==> config.mk <==
export PLATFORM = ihp-sg13g2
export DESIGN_NAME = wwdt_apb
export DESIGN_NICKNAME = d
export VERILOG_FILES = /design/src/rtl/wwdt_apb.sv
export SDC_FILE = /design/constraint.sdc
export NUM_CORES = 1
export LEC_CHECK = 0
export ABC_AREA = 1
export BUFFER_PORTS_ARGS = -buffer_cell sg13g2_buf_2
export CAP_MARGIN = 20
export CORE_MARGIN = 20
export CORE_UTILIZATION = 49
export CTS_BUF_LIST = sg13g2_buf_8
export CTS_CLUSTER_DIAMETER = 80
export DETAILED_ROUTE_END_ITERATION = 10
export PLACE_DENSITY = 0.8
export SETUP_SLACK_MARGIN = 0.1
export SLEW_MARGIN = 20
export SYNTH_ARGS = -nofsm -noshare
export SYNTH_HDL_FRONTEND = slang
export SYNTH_SLANG_ARGS = --single-unit
==> constraint.sdc <==
create_clock -name pclk -period 1.1 [get_ports pclk]
set_clock_uncertainty 0.05 [all_clocks]
set_input_delay 0.22 -clock pclk [delete_from_list [all_inputs] [get_ports pclk]]
set_output_delay 0.22 -clock pclk [all_outputs]
set_load 0.02 [all_outputs]
==> src/rtl/wwdt_apb.sv <==
// Window watchdog with APB register port, prescaled down-counter and refresh window.
// Optional early-warning interrupt (EWI/EWIF) is built only when WWDT_EWI_EN is defined.
module wwdt_apb #(
    parameter int unsigned CNT_W    = 7,
    parameter int unsigned PSC_LOG2 = 12
) (
    input  logic        pclk,
    input  logic        preset,
    input  logic [3:0]  paddr,
    input  logic        psel,
    input  logic        penable,
    input  logic        pwrite,
    input  logic [31:0] pwdata,
    output logic [31:0] prdata,
    output logic        pready,
    output logic        pslverr,
    output logic        wdt_rst,
    output logic        wdt_intr
);
    // Wide enough for the largest prescaler period, 2^(PSC_LOG2+3).
    localparam int unsigned PSC_W = PSC_LOG2 + 3;
    localparam logic [CNT_W-1:0] T_HALF = {1'b1, {(CNT_W-1){1'b0}}};

    logic [CNT_W-1:0] t_q, t_d;
    logic [CNT_W-1:0] w_q, w_d;
    logic [PSC_W-1:0] psc_q, psc_d;
    logic [1:0]       wdgtb_q, wdgtb_d;
    logic             wdga_q, wdga_d;
    logic             rstf_q, rstf_d;
    logic             wdt_rst_q, wdt_rst_d;
    logic             ewi_q, ewif_q;

    logic             cr_sel, cfr_sel, sr_sel, wr_en;
    logic             cr_wr, cfr_wr, sr_wr;
    logic [PSC_W-1:0] psc_max;
    logic             tick_raw, tick, trip;
    logic [31:0]      cr_rd, cfr_rd, sr_rd;
    logic             unused_pwdata;

    assign unused_pwdata = ^pwdata;

    always_comb begin
        cr_sel   = (paddr == 4'h0);
        cfr_sel  = (paddr == 4'h4);
        sr_sel   = (paddr == 4'h8);
        wr_en    = psel & penable & pwrite;
        cr_wr    = wr_en & cr_sel;
        cfr_wr   = wr_en & cfr_sel;
        sr_wr    = wr_en & sr_sel;
        psc_max  = (PSC_W'(1) << (PSC_LOG2 + 32'(wdgtb_q))) - PSC_W'(1);
        tick_raw = wdga_q && (psc_q == psc_max);
        // A CR write in the same cycle swallows the tick.
        tick     = tick_raw && !cr_wr;
        trip     = (tick && (t_q == T_HALF))
                 | (cr_wr && wdga_q && (t_q > w_q))
                 | (cr_wr && (wdga_q || pwdata[31]) && !pwdata[CNT_W-1]);
    end

`ifdef WWDT_EWI_EN
    logic ewi_d, ewif_d;

    always_comb begin
        ewi_d  = ewi_q;
        ewif_d = ewif_q;
        if (sr_wr && pwdata[0]) ewif_d = 1'b0;
        if (tick && (t_q == T_HALF + CNT_W'(1))) ewif_d = 1'b1;
        if (cfr_wr) ewi_d = pwdata[24];
        if (trip) begin
            ewi_d  = 1'b0;
            ewif_d = 1'b0;
        end
    end

    always_ff @(posedge pclk or posedge preset) begin
        if (preset) begin
            ewi_q  <= 1'b0;
            ewif_q <= 1'b0;
        end else begin
            ewi_q  <= ewi_d;
            ewif_q <= ewif_d;
        end
    end
`else
    assign ewi_q  = 1'b0;
    assign ewif_q = 1'b0;
`endif

    always_comb begin
        t_d       = t_q;
        w_d       = w_q;
        psc_d     = psc_q;
        wdgtb_d   = wdgtb_q;
        wdga_d    = wdga_q;
        rstf_d    = rstf_q;
        wdt_rst_d = trip;
        if (wdga_q) psc_d = tick_raw ? '0 : psc_q + PSC_W'(1);
        if (tick) t_d = t_q - CNT_W'(1);
        if (sr_wr && pwdata[1]) rstf_d = 1'b0;
        if (cr_wr) begin
            t_d    = pwdata[CNT_W-1:0];
            wdga_d = wdga_q | pwdata[31];
            psc_d  = '0;
        end
        if (cfr_wr) begin
            w_d     = pwdata[CNT_W-1:0];
            wdgtb_d = pwdata[17:16];
        end
        // Trip overrides any concurrent register write.
        if (trip) begin
            t_d     = '0;
            wdga_d  = 1'b0;
            w_d     = '1;
            wdgtb_d = 2'b00;
            psc_d   = '0;
            rstf_d  = 1'b1;
        end
    end

    always_ff @(posedge pclk or posedge preset) begin
        if (preset) begin
            t_q       <= '0;
            w_q       <= '1;
            psc_q     <= '0;
            wdgtb_q   <= 2'b00;
            wdga_q    <= 1'b0;
            rstf_q    <= 1'b0;
            wdt_rst_q <= 1'b0;
        end else begin
            t_q       <= t_d;
            w_q       <= w_d;
            psc_q     <= psc_d;
            wdgtb_q   <= wdgtb_d;
            wdga_q    <= wdga_d;
            rstf_q    <= rstf_d;
            wdt_rst_q <= wdt_rst_d;
        end
    end

    always_comb begin
        cr_rd         = 32'(t_q);
        cr_rd[31]     = wdga_q;
        cfr_rd        = 32'(w_q);
        cfr_rd[17:16] = wdgtb_q;
        cfr_rd[24]    = ewi_q;
        sr_rd         = {30'b0, rstf_q, ewif_q};
        prdata        = 32'b0;
        if (psel && !pwrite) begin
            if (cr_sel)       prdata = cr_rd;
            else if (cfr_sel) prdata = cfr_rd;
            else if (sr_sel)  prdata = sr_rd;
        end
    end

    assign pready   = 1'b1;
    assign pslverr  = psel & penable & ~(cr_sel | cfr_sel | sr_sel);
    assign wdt_rst  = wdt_rst_q;
    assign wdt_intr = ewif_q & ewi_q;

endmodule

==> impl_metrics.toml, run 1 <==
[layout]
multi_input_area_um2 = 2130
final_core_util_pct = 79.1
final_area_um2 = 6210
finalNetCount = 532
diodes = 0
drive_gt1_share_pct = 35.8
fill_cells = 280
area_growth_pct = 54.9
area.sequential_um2 = 1670

[worst_setup_path]
critPathRequiredTime_ps = 1100
crit_arrival_ps = 1370
cp-end-kind = "register"
critPathMaxFanout = 7
criticalPathCategory = "register to register"
startpoint_type = "register"

[global_routing]
grtUsageTotal_pct = 8.65
grt_overflow = 0
antenna_found_initial = 0
grt_pass1_vias = 2575
grt_max_degree = 9
grt_pass1_wl_um = 16700

[timing]
worst_pin_slew_ps = 219
tns_ps = -6930
slew_viol_final = 0
hold_viol = 0
max-slew-margin-rel_pct = 91.3
rsz0062_at_grt = "yes"
fmax_ghz = 0.730
setup_viol = 38
min_period_ps = 1370
drv_fanout = 0
layout_setup_ws_ps = -269
fin_crit_sh_pct = 124

[yosys]
synth.yosys.warnings = 1
synth-seq-area-share_pct = 41.6
synth_area_leader_cell = "dfrbpq_1"
synth_top_area_share_pct = 41.6
synth.area.top_cells = "dfrbpq_1 42%, nand2_1 13%, inv_1 6.1%, nor2_1 5.6%, a21oi_1 4.8%"
synthCells = 321
synth_cell_types = 28
syn-cell-area_um2 = 4010
synth_ff_type = "dfrbpq_1"
ys_ff_latch = 34
syn_area_per_cell_um2 = 12.5

[clock_network]
numCtsBuffers = 9
ctsHoldBuffers = 0
clkTransAtPathRegs_ps = 30
tritoncts = "done"
clock_sinks = 34
clock-root-buffer = "buf_8"
clk-insertion-delay-late_ps = 170
cts_max_level = 3
clockBufferDepth = 2

[power_and_ir_drop]
power_density_nw_per_um2 = 693
cellLeakagePower_uw = 0.166
vdd_drop_max_mv = 7.34

[placed_design]
port_buffers = 30
dpl_cell_area_um2 = 5070
hpwlAfterDp_um = 7230
place_congestion = 0.572

[floorplanning]
die_w_um = 130
core_um2 = 7850
start_util_pct = 51.1
tapCellCount = 0
fp-row-count = 23
die_area_um2 = 17000
ios = 77
die_h_um = 130

[drt]
wl_metal4_um = 1160
routed_wl_um = 12300
wl_metal2_um = 6300
drtIter0Drc = 256
via_per_inst = 5.81
drcViolationCount = 0
routedWlPerCell_um = 24.8
ant_nets = 0
top_layer = "Metal5"
wl_metal3_um = 4780
via_count = 2878
firstDrtPassIters = 4

[status]
violations = "negative setup slack"
run_status = "complete, but fails checks"

[hold_path]
hold_class = "input pin to register"

[job]
maxCapViolCount = 0
## power breakdown
part,switching [uW],total (uW),internal [uW]
Clock,391,1010,617
Sequential,146,2200,2050
Combinational,610,1100,485
## path summary, 6_finish.rpt
kind                             from         end  slack (ps)  cells past startpoint
setup reg to reg               t_q[1]      w_q[3]        -270                     11
hold reg to reg                w_q[5]      w_q[5]         280                      2
setup / recovery               t_q[1]      w_q[3]        -270                     11
max in group asynchronous      preset      rstf_q         430                      3
min in group asynchronous      preset      t_q[1]         280                      2
hold / removal             pwdata[17]  wdgtb_q[1]         210                      3
## worst max-delay path, stage by stage, from the launching register on
cell and delay, ps:
dfrbpq_2 220, inv_4 40, nand3_1 150, nor2_2 130, inv_2 50, nor2_2 70, nand2_2 80, nor3_2 120
nand2b_2 120, nand2_2 90, buf_8 100, a21oi_2 30
## kinds of logic (layout without fill, tap and decap cells)
group | after synthesis | after routing | synth area share (%)
simple gates | 161 | 161 | 33.2
buf+inv | 77 | 229 | 12.7
compound gates | 43 | 43 | 10.6
flops | 34 | 34 | 41.6
xor+xnor | 4 | 4 | 1.45
other cells | 2 | 24 | 0.362
## cell usage after synthesis (3+ instances only)
| master | count |
|---|---|
| nor2_1 | 31 |
| inv_1 | 45 |
| a22oi_1 | 9 |
| o21ai_1 | 9 |
| nand3_1 | 17 |
| nor2_2 | 7 |
| nor2b_1 | 3 |
| dfrbpq_1 | 34 |
| nand2_1 | 71 |
| nand2_2 | 5 |
| buf_1 | 26 |
| nor3_2 | 3 |
| a21oi_1 | 21 |
| nand2b_1 | 4 |
| inv_2 | 4 |
| xnor2_1 | 3 |
| nor3_1 | 14 |
## stage by stage
step,hold WS [ps],total power (uW),setup WS [ps],instances
2_1_floorplan,227,2650,-90.2,343
5_1_grt,205,4450,-359,495
6_report,208,4300,-269,495
4_1_cts,183,4110,-133,484
3_5_place_dp,249,2980,-202,445
3_3_place_gp,235,2930,-142,445
## cells in the final DEF (no fill, tap or decap), types with 4 or more instances in the layout
| cell | synthesis | final |
|---|---|---|
| buf_1 | 26 | 101 |
| nand2_1 | 71 | 47 |
| buf_2 | 0 | 43 |
| inv_1 | 45 | 39 |
| nand2_2 | 5 | 29 |
| dfrbpq_1 | 34 | 29 |
| tielo | 1 | 23 |
| nor2_2 | 7 | 22 |
| buf_8 | 2 | 22 |
| nand3_1 | 17 | 17 |
| nor2_1 | 31 | 16 |
| nor3_2 | 3 | 16 |
| inv_2 | 4 | 12 |
| a21oi_2 | 2 | 12 |
| a21oi_1 | 21 | 11 |
| o21ai_1 | 9 | 9 |
| a22oi_1 | 9 | 9 |
| dfrbpq_2 | 0 | 5 |
| inv_4 | 0 | 4 |
| nand2b_1 | 4 | 4 |
| buf_16 | 0 | 4 |
| buf_4 | 0 | 4 |
## state kept, by name, summed over array words and instances, names as in the netlist
register	cells
psc_q	15
t_q	7
w_q	7
wdgtb_q	2
rstf_q	1
wdga_q	1
wdt_rst	1
## final cells by class
cell class | count | share of cell area (%)
Tie cell | 24 | 2.81
Sequential cell | 34 | 27.0
Inverter | 49 | 5.00
Multi-Input combinational cell | 208 | 34.4
Clock buffer | 9 | 3.42
Clock inverter | 6 | 0.526
Timing Repair Buffer | 165 | 26.9
## per-layer routing
layer / vias up / GRT usage (%)
Metal5: - / 0
Metal4: 7 / 0.165
Metal3: 177 / 12.1
Metal2: 1350 / 23.9
Metal1: 1344 / -
## what timing repair did
item	4_1_cts	5_1_grt
setup buffers	24	11
pin swaps	18	28
hold endpoints to repair	0	0
setup endpoints to repair	41	45
cloned	0	0
resized for setup	72	43
Note: power is estimated with default switching activity, not from simulation.
==> run 2, diff against run 1 <==
ABC_AREA = unset   (was 1)
CORE_UTILIZATION = 48   (was 49)
PLACE_DENSITY = 0.79   (was 0.8)
==> impl_metrics.toml, run 2 <==
[status]
run_status = "complete, but fails checks"
violations = "negative setup slack"

[clock_network]
tritoncts = "done"
cts_max_level = 3
clock-root-buffer = "buf_8"
clk-insertion-delay-late_ps = 170
numCtsBuffers = 9
clockBufferDepth = 2
clkTransAtPathRegs_ps = 30
clock_sinks = 34

[timing]
worst_pin_slew_ps = 214
hold_viol = 0
fin_crit_sh_pct = 129
setup_viol = 36
drv_fanout = 0
slew_viol_final = 0
max-slew-margin-rel_pct = 91.4
layout_setup_ws_ps = -315
rsz0062_at_grt = "yes"
min_period_ps = 1410
fmax_ghz = 0.707
holdWs_ps = 181

[power_and_ir_drop]
switching_share_pct = 27.0
clockPowerShare_pct = 21.6
vdd_drop_max_mv = 12.2
pwr-share-comb_pct = 28.3
power_density_nw_per_um2 = 759
p_int_uw = 3400
cellLeakagePower_uw = 0.143
seqPwrFrac_pct = 50.0
p_switching_uw = 1250

[yosys]
syn-cell-area_um2 = 3840
synthTopCellsByCount = "44 x nor2_1, 34 x dfrbpq_1, 31 x buf_1"
synth_top_area_share_pct = 43.4
syn_area_per_cell_um2 = 14.0
synth_cell_types = 31
synth_ff_type = "dfrbpq_1"
ys_ff_latch = 34
synth-seq-area-share_pct = 43.4
synth.area.top_cells = "dfrbpq_1 43%, nor2_1 8.3%, buf_1 5.9%, a21oi_1 4.7%, o21ai_1 4.7%"
synthCells = 274
synth_area_leader_cell = "dfrbpq_1"
synth.yosys.warnings = 1
yosysMostFrequentCell = "nor2_1"

[floorplanning]
ios = 77
fp-row-count = 22
die_h_um = 129
start_util_pct = 52.0
tapCellCount = 0
die_w_um = 129
core_um2 = 7380
die_area_um2 = 16800

[worst_setup_path]
cp-end-kind = "register"
startpoint_type = "register"
cp_cell_sequence = "buf_1, nor4_2, and3_1, and2_1, nand4_1, o21ai_1, buf_2, nor2_2"
path_delay_family = "simple AND/OR/NAND/NOR gates"
critPathRequiredTime_ps = 1100
critPathMaxFanout = 6
crit_arrival_ps = 1420
criticalPathCategory = "register to register"
cp_slowest_stage_delay_ps = 200
path_buf_inv = 2
worst_path_max_delay_cell = "dfrbpq_2"

[global_routing]
antenna_found_initial = 0
grt_overflow = 0
grt_pass1_vias = 2519
grtUsageTotal_pct = 8.83
grt_pass1_wl_um = 16100
grt_max_degree = 9

[layout]
finalNetCount = 488
area_growth_pct = 59.5
top_regs = "psc_q: 15 flops, t_q: 7 flops, w_q: 7 flops"
largest_reg_flops = 15
multi_input_area_um2 = 2160
layout_common_cells = "103 x buf_1, 45 x buf_2, 32 x nor2_2, 30 x buf_8, 23 x tielo"
fill_cells = 242
largest_register = "psc_q"
final_common_cell = "buf_1"
diodes = 0
drive_gt1_share_pct = 36.1
final_area_um2 = 6120
area.sequential_um2 = 1690

[drt]
via_count = 2777
routed_wl_um = 12100
drtIter0Drc = 222
via_per_inst = 6.14
drcViolationCount = 0
firstDrtPassIters = 4
routedWlPerCell_um = 26.8
ant_nets = 0

[placed_design]
place_congestion = 0.543
hpwlAfterDp_um = 7060
port_buffers = 30
dpl_cell_area_um2 = 4860

[hold_path]
hold_class = "input pin to register"

[job]
maxCapViolCount = 0
run 2: cell types whose count changed after synthesis, moves of 8 or more:
cell     previous run  this run
xor2_1              1         9
and2_1              0         8
inv_1              45         8
o21ai_1             9        20
nor3_1             14         4
nor2_1             31        44
nand2_1            71        22
nand4_1             2        10
run 2: area by class of cell:
cell class                 count  share of cell area [%]
clock inverter                 7                   0.622
timing repair buffer         173                    29.4
multi-input combinational    197                    35.2
tie                           24                    2.84
clock buffer                   9                    3.47
inverter                       8                   0.741
sequential                    34                    27.7
run 2: logic make-up (layout without fill, tap and decap cells):
logic type | Yosys count | count (layout) | synth area share (%)
AOI/OAI and AO/OA | 49 | 49 | 12.5
xor gates and xnor gates | 13 | 13 | 4.92
buffers and inverters | 41 | 197 | 7.61
DFF | 34 | 34 | 43.4
muxes | 2 | 2 | 0.945
other | 2 | 24 | 0.378
and+or+nand+nor | 133 | 133 | 30.3
run 2: stage by stage:
stage | TNS [ps] | util [%] | instances | power [uW] | worst slack [ps]
after floorplan | -3120 | - | 296 | 2860 | -219
after global placement | -5940 | 65.9 | 385 | 3210 | -214
after detailed placement | -7150 | 65.9 | 385 | 3260 | -257
after CTS | -4050 | 78.5 | 429 | 4420 | -208
after global routing | -8530 | 82.9 | 452 | 4810 | -383
final | -6100 | 82.9 | 452 | 4650 | -315
run 2: power by group through the flow:
stage	logic [uW]	registers [uW]	clock network [uW]
after floorplan	543	2320	0
after global placement	946	2260	0
after detailed placement	986	2280	0
after CTS	1130	2290	1000
after global routing	1410	2350	1050
final	1320	2330	1000
run 2: layer usage:
| layer | GRT usage, % | part of all wire (%) | vias up | wire length [um] |
|---|---|---|---|---|
| Metal3 | 12.5 | 38 | 210 | 4640 |
| Metal1 | - | - | 1280 | - |
| Metal4 | 0.656 | 12 | 4 | 1500 |
| Metal2 | 23.6 | 49 | 1283 | 5970 |
| Metal5 | 0 | 0.058 | - | 7 |
run 2: what timing repair did:
| action | 4_1_cts | 5_1_grt |
|---|---|---|
| gates cloned | 0 | 0 |
| endpoints found under the hold margin | 0 | 0 |
| endpoints found under the setup margin | 44 | 44 |
| resized for setup | 71 | 30 |
| pin swaps | 51 | 32 |
| hold buffers | 0 | 0 |
| setup buffers | 28 | 23 |
run 2: path summary, 6_finish.rpt:
check,start,cells after the start,endpoint,slack [ps]
setup / recovery,t_q[1],8,w_q[2],-310
hold / removal,pwdata[16],3,wdgtb_q[0],180
setup reg to reg,t_q[1],8,w_q[2],-310
hold reg to reg,rstf_q,2,rstf_q,280
max in group asynchronous,preset,3,psc_q[9],440
min in group asynchronous,preset,2,psc_q[7],270
run 2: worst register-to-register path, stage by stage (launching register included):
cell,delay (ps)
dfrbpq_2,200
buf_1,80
nor4_2,170
and3_1,180
and2_1,110
nand4_1,120
o21ai_1,120
buf_2,190
nor2_2,60
==> run 3, diff against run 2 <==
CORE_UTILIZATION = 31   (was 48)
PLACE_DENSITY = unset   (was 0.79)
==> impl_metrics.toml, run 3 (synthesis gave the netlist of run 2 again) <==
[floorplanning]
core_um2 = 11700
ios = 77
fp-row-count = 28
tapCellCount = 0
die_area_um2 = 22900
start_util_pct = 32.7
die_h_um = 151
die_w_um = 151

[worst_setup_path]
criticalPathCategory = "register to register"
r2r_setup_slack_ps = -220
reg2reg_depth = 7
critPathMaxFanout = 5
critPathRequiredTime_ps = 1100
cp-end-kind = "register"
crit_arrival_ps = 1320
r2r-end = "rstf_q"
rr_startpoint = "t_q[1]"
startpoint_type = "register"

[global_routing]
grt_overflow = 0
antenna_found_initial = 0
grt_max_degree = 9
grt_pass1_wl_um = 14600
grt_pass1_vias = 2356
grtUsageTotal_pct = 5.63

[timing]
holdWs_ps = 179
tns_ps = -5080
fmax_ghz = 0.758
drv_fanout = 0
fin_crit_sh_pct = 120
worst_pin_slew_ps = 240
hold_viol = 0
layout_setup_ws_ps = -219
rsz0062_at_grt = "yes"
setup_viol = 41
slew_viol_final = 0
min_period_ps = 1320
max-slew-margin-rel_pct = 90.4

[layout]
largest_register = "psc_q"
final_common_cell = "buf_1"
fill_cells = 692
diodes = 0
top_regs = "psc_q: 15 flops, t_q: 7 flops, w_q: 7 flops"
largest_reg_flops = 15
drive_gt1_share_pct = 32.2
area_growth_pct = 53.7
layout_common_cells = "95 x buf_1, 38 x buf_2, 30 x nor2_2, 27 x buf_8, 24 x dfrbpq_1"
finalNetCount = 472

[drt]
via_count = 2328
via_per_inst = 5.35
drcViolationCount = 0
drtIter0Drc = 112
routedWlPerCell_um = 21.8
routed_wl_um = 9480
ant_nets = 0
firstDrtPassIters = 4

[clock_network]
clock_sinks = 34
numCtsBuffers = 9
tritoncts = "done"
cts_max_level = 3
clockBufferDepth = 2
clk-insertion-delay-late_ps = 170
ctsHoldBuffers = 0
clock-root-buffer = "buf_8"
clkTransAtPathRegs_ps = 30

[placed_design]
hpwlAfterDp_um = 6870
port_buffers = 30
place_congestion = 0.537

[hold_path]
min_from = "pwdata[17]"
hold_end = "wdgtb_q[1]"
hold_class = "input pin to register"
hold_depth = 3

[job]
maxCapViolCount = 0

[status]
run_status = "complete, but fails checks"
violations = "negative setup slack"

[power_and_ir_drop]
power_density_nw_per_um2 = 744
cellLeakagePower_uw = 0.406
vdd_drop_max_mv = 11.6
[run 3: cell count changes in the layout (fill, tap and decap cells not counted), sizes merged]
cell  previous run  this run
buf            182       166
inv             15        14
[run 3: what timing repair did]
item / in CTS / in global routing
resized for setup: 58 / 27
gates cloned: 0 / 0
pin swaps: 22 / 27
endpoints found under the setup margin: 41 / 45
setup buffers: 18 / 15
[run 3: how the worst max path moves through the flow]
stage,from,endpoint
4_1_cts,t_q[1],w_q[2]
3_3_place_gp,t_q[1],w_q[4]
3_5_place_dp,t_q[1],w_q[2]
6_report,t_q[1],rstf_q
5_1_grt,t_q[1],w_q[4]
2_1_floorplan,paddr[0],w_q[0]
[run 3: critical path: stages (launching register included)]
cell and delay, ps:
dfrbpq_2 200, a22oi_1 80, or3_1 180, a221oi_1 140
a221oi_1 160, o21ai_1 170, buf_2 150, nand2b_1 80
[run 3: layer usage]
| metal | routed length [um] | GRT usage [%] | up-vias |
|---|---|---|---|
| Metal4 | 276 | 0 | 2 |
| Metal3 | 4030 | 8.80 | 53 |
| Metal1 | - | - | 1241 |
| Metal2 | 5170 | 14.4 | 1032 |
| Metal5 | 9 | 0 | - |
[run 3: area by class of cell]
| class | count | area [um2] | share of cell area, % |
|---|---|---|---|
| Inverter | 8 | 45.4 | 0.769 |
| Sequential cell | 34 | 1680 | 28.5 |
| Tie cell | 24 | 174 | 2.95 |
| Multi-Input combinational cell | 197 | 2120 | 35.8 |
| Clock buffer | 9 | 212 | 3.60 |
| Timing Repair Buffer | 157 | 1640 | 27.8 |
| Clock inverter | 6 | 32.7 | 0.553 |
[run 3: report_power, final]
part | internal, uW | switching [uW]
logic | 566 | 569
registers | 2150 | 133
clock network | 616 | 357
total | 3330 | 1060
[run 3: metrics by stage]
stage          area [um2]  total power [uW]  setup slack, ps  utilization, %  instances
4_1_cts              5630              4320             -198            48.0        420
2_1_floorplan        4220              2860             -219               -        296
5_1_grt              5900              4600             -316            50.3        435
3_3_place_gp         4880              3210             -217            41.6        387
3_5_place_dp         4880              3240             -231            41.6        387
6_report             5900              4390             -219            50.3        435
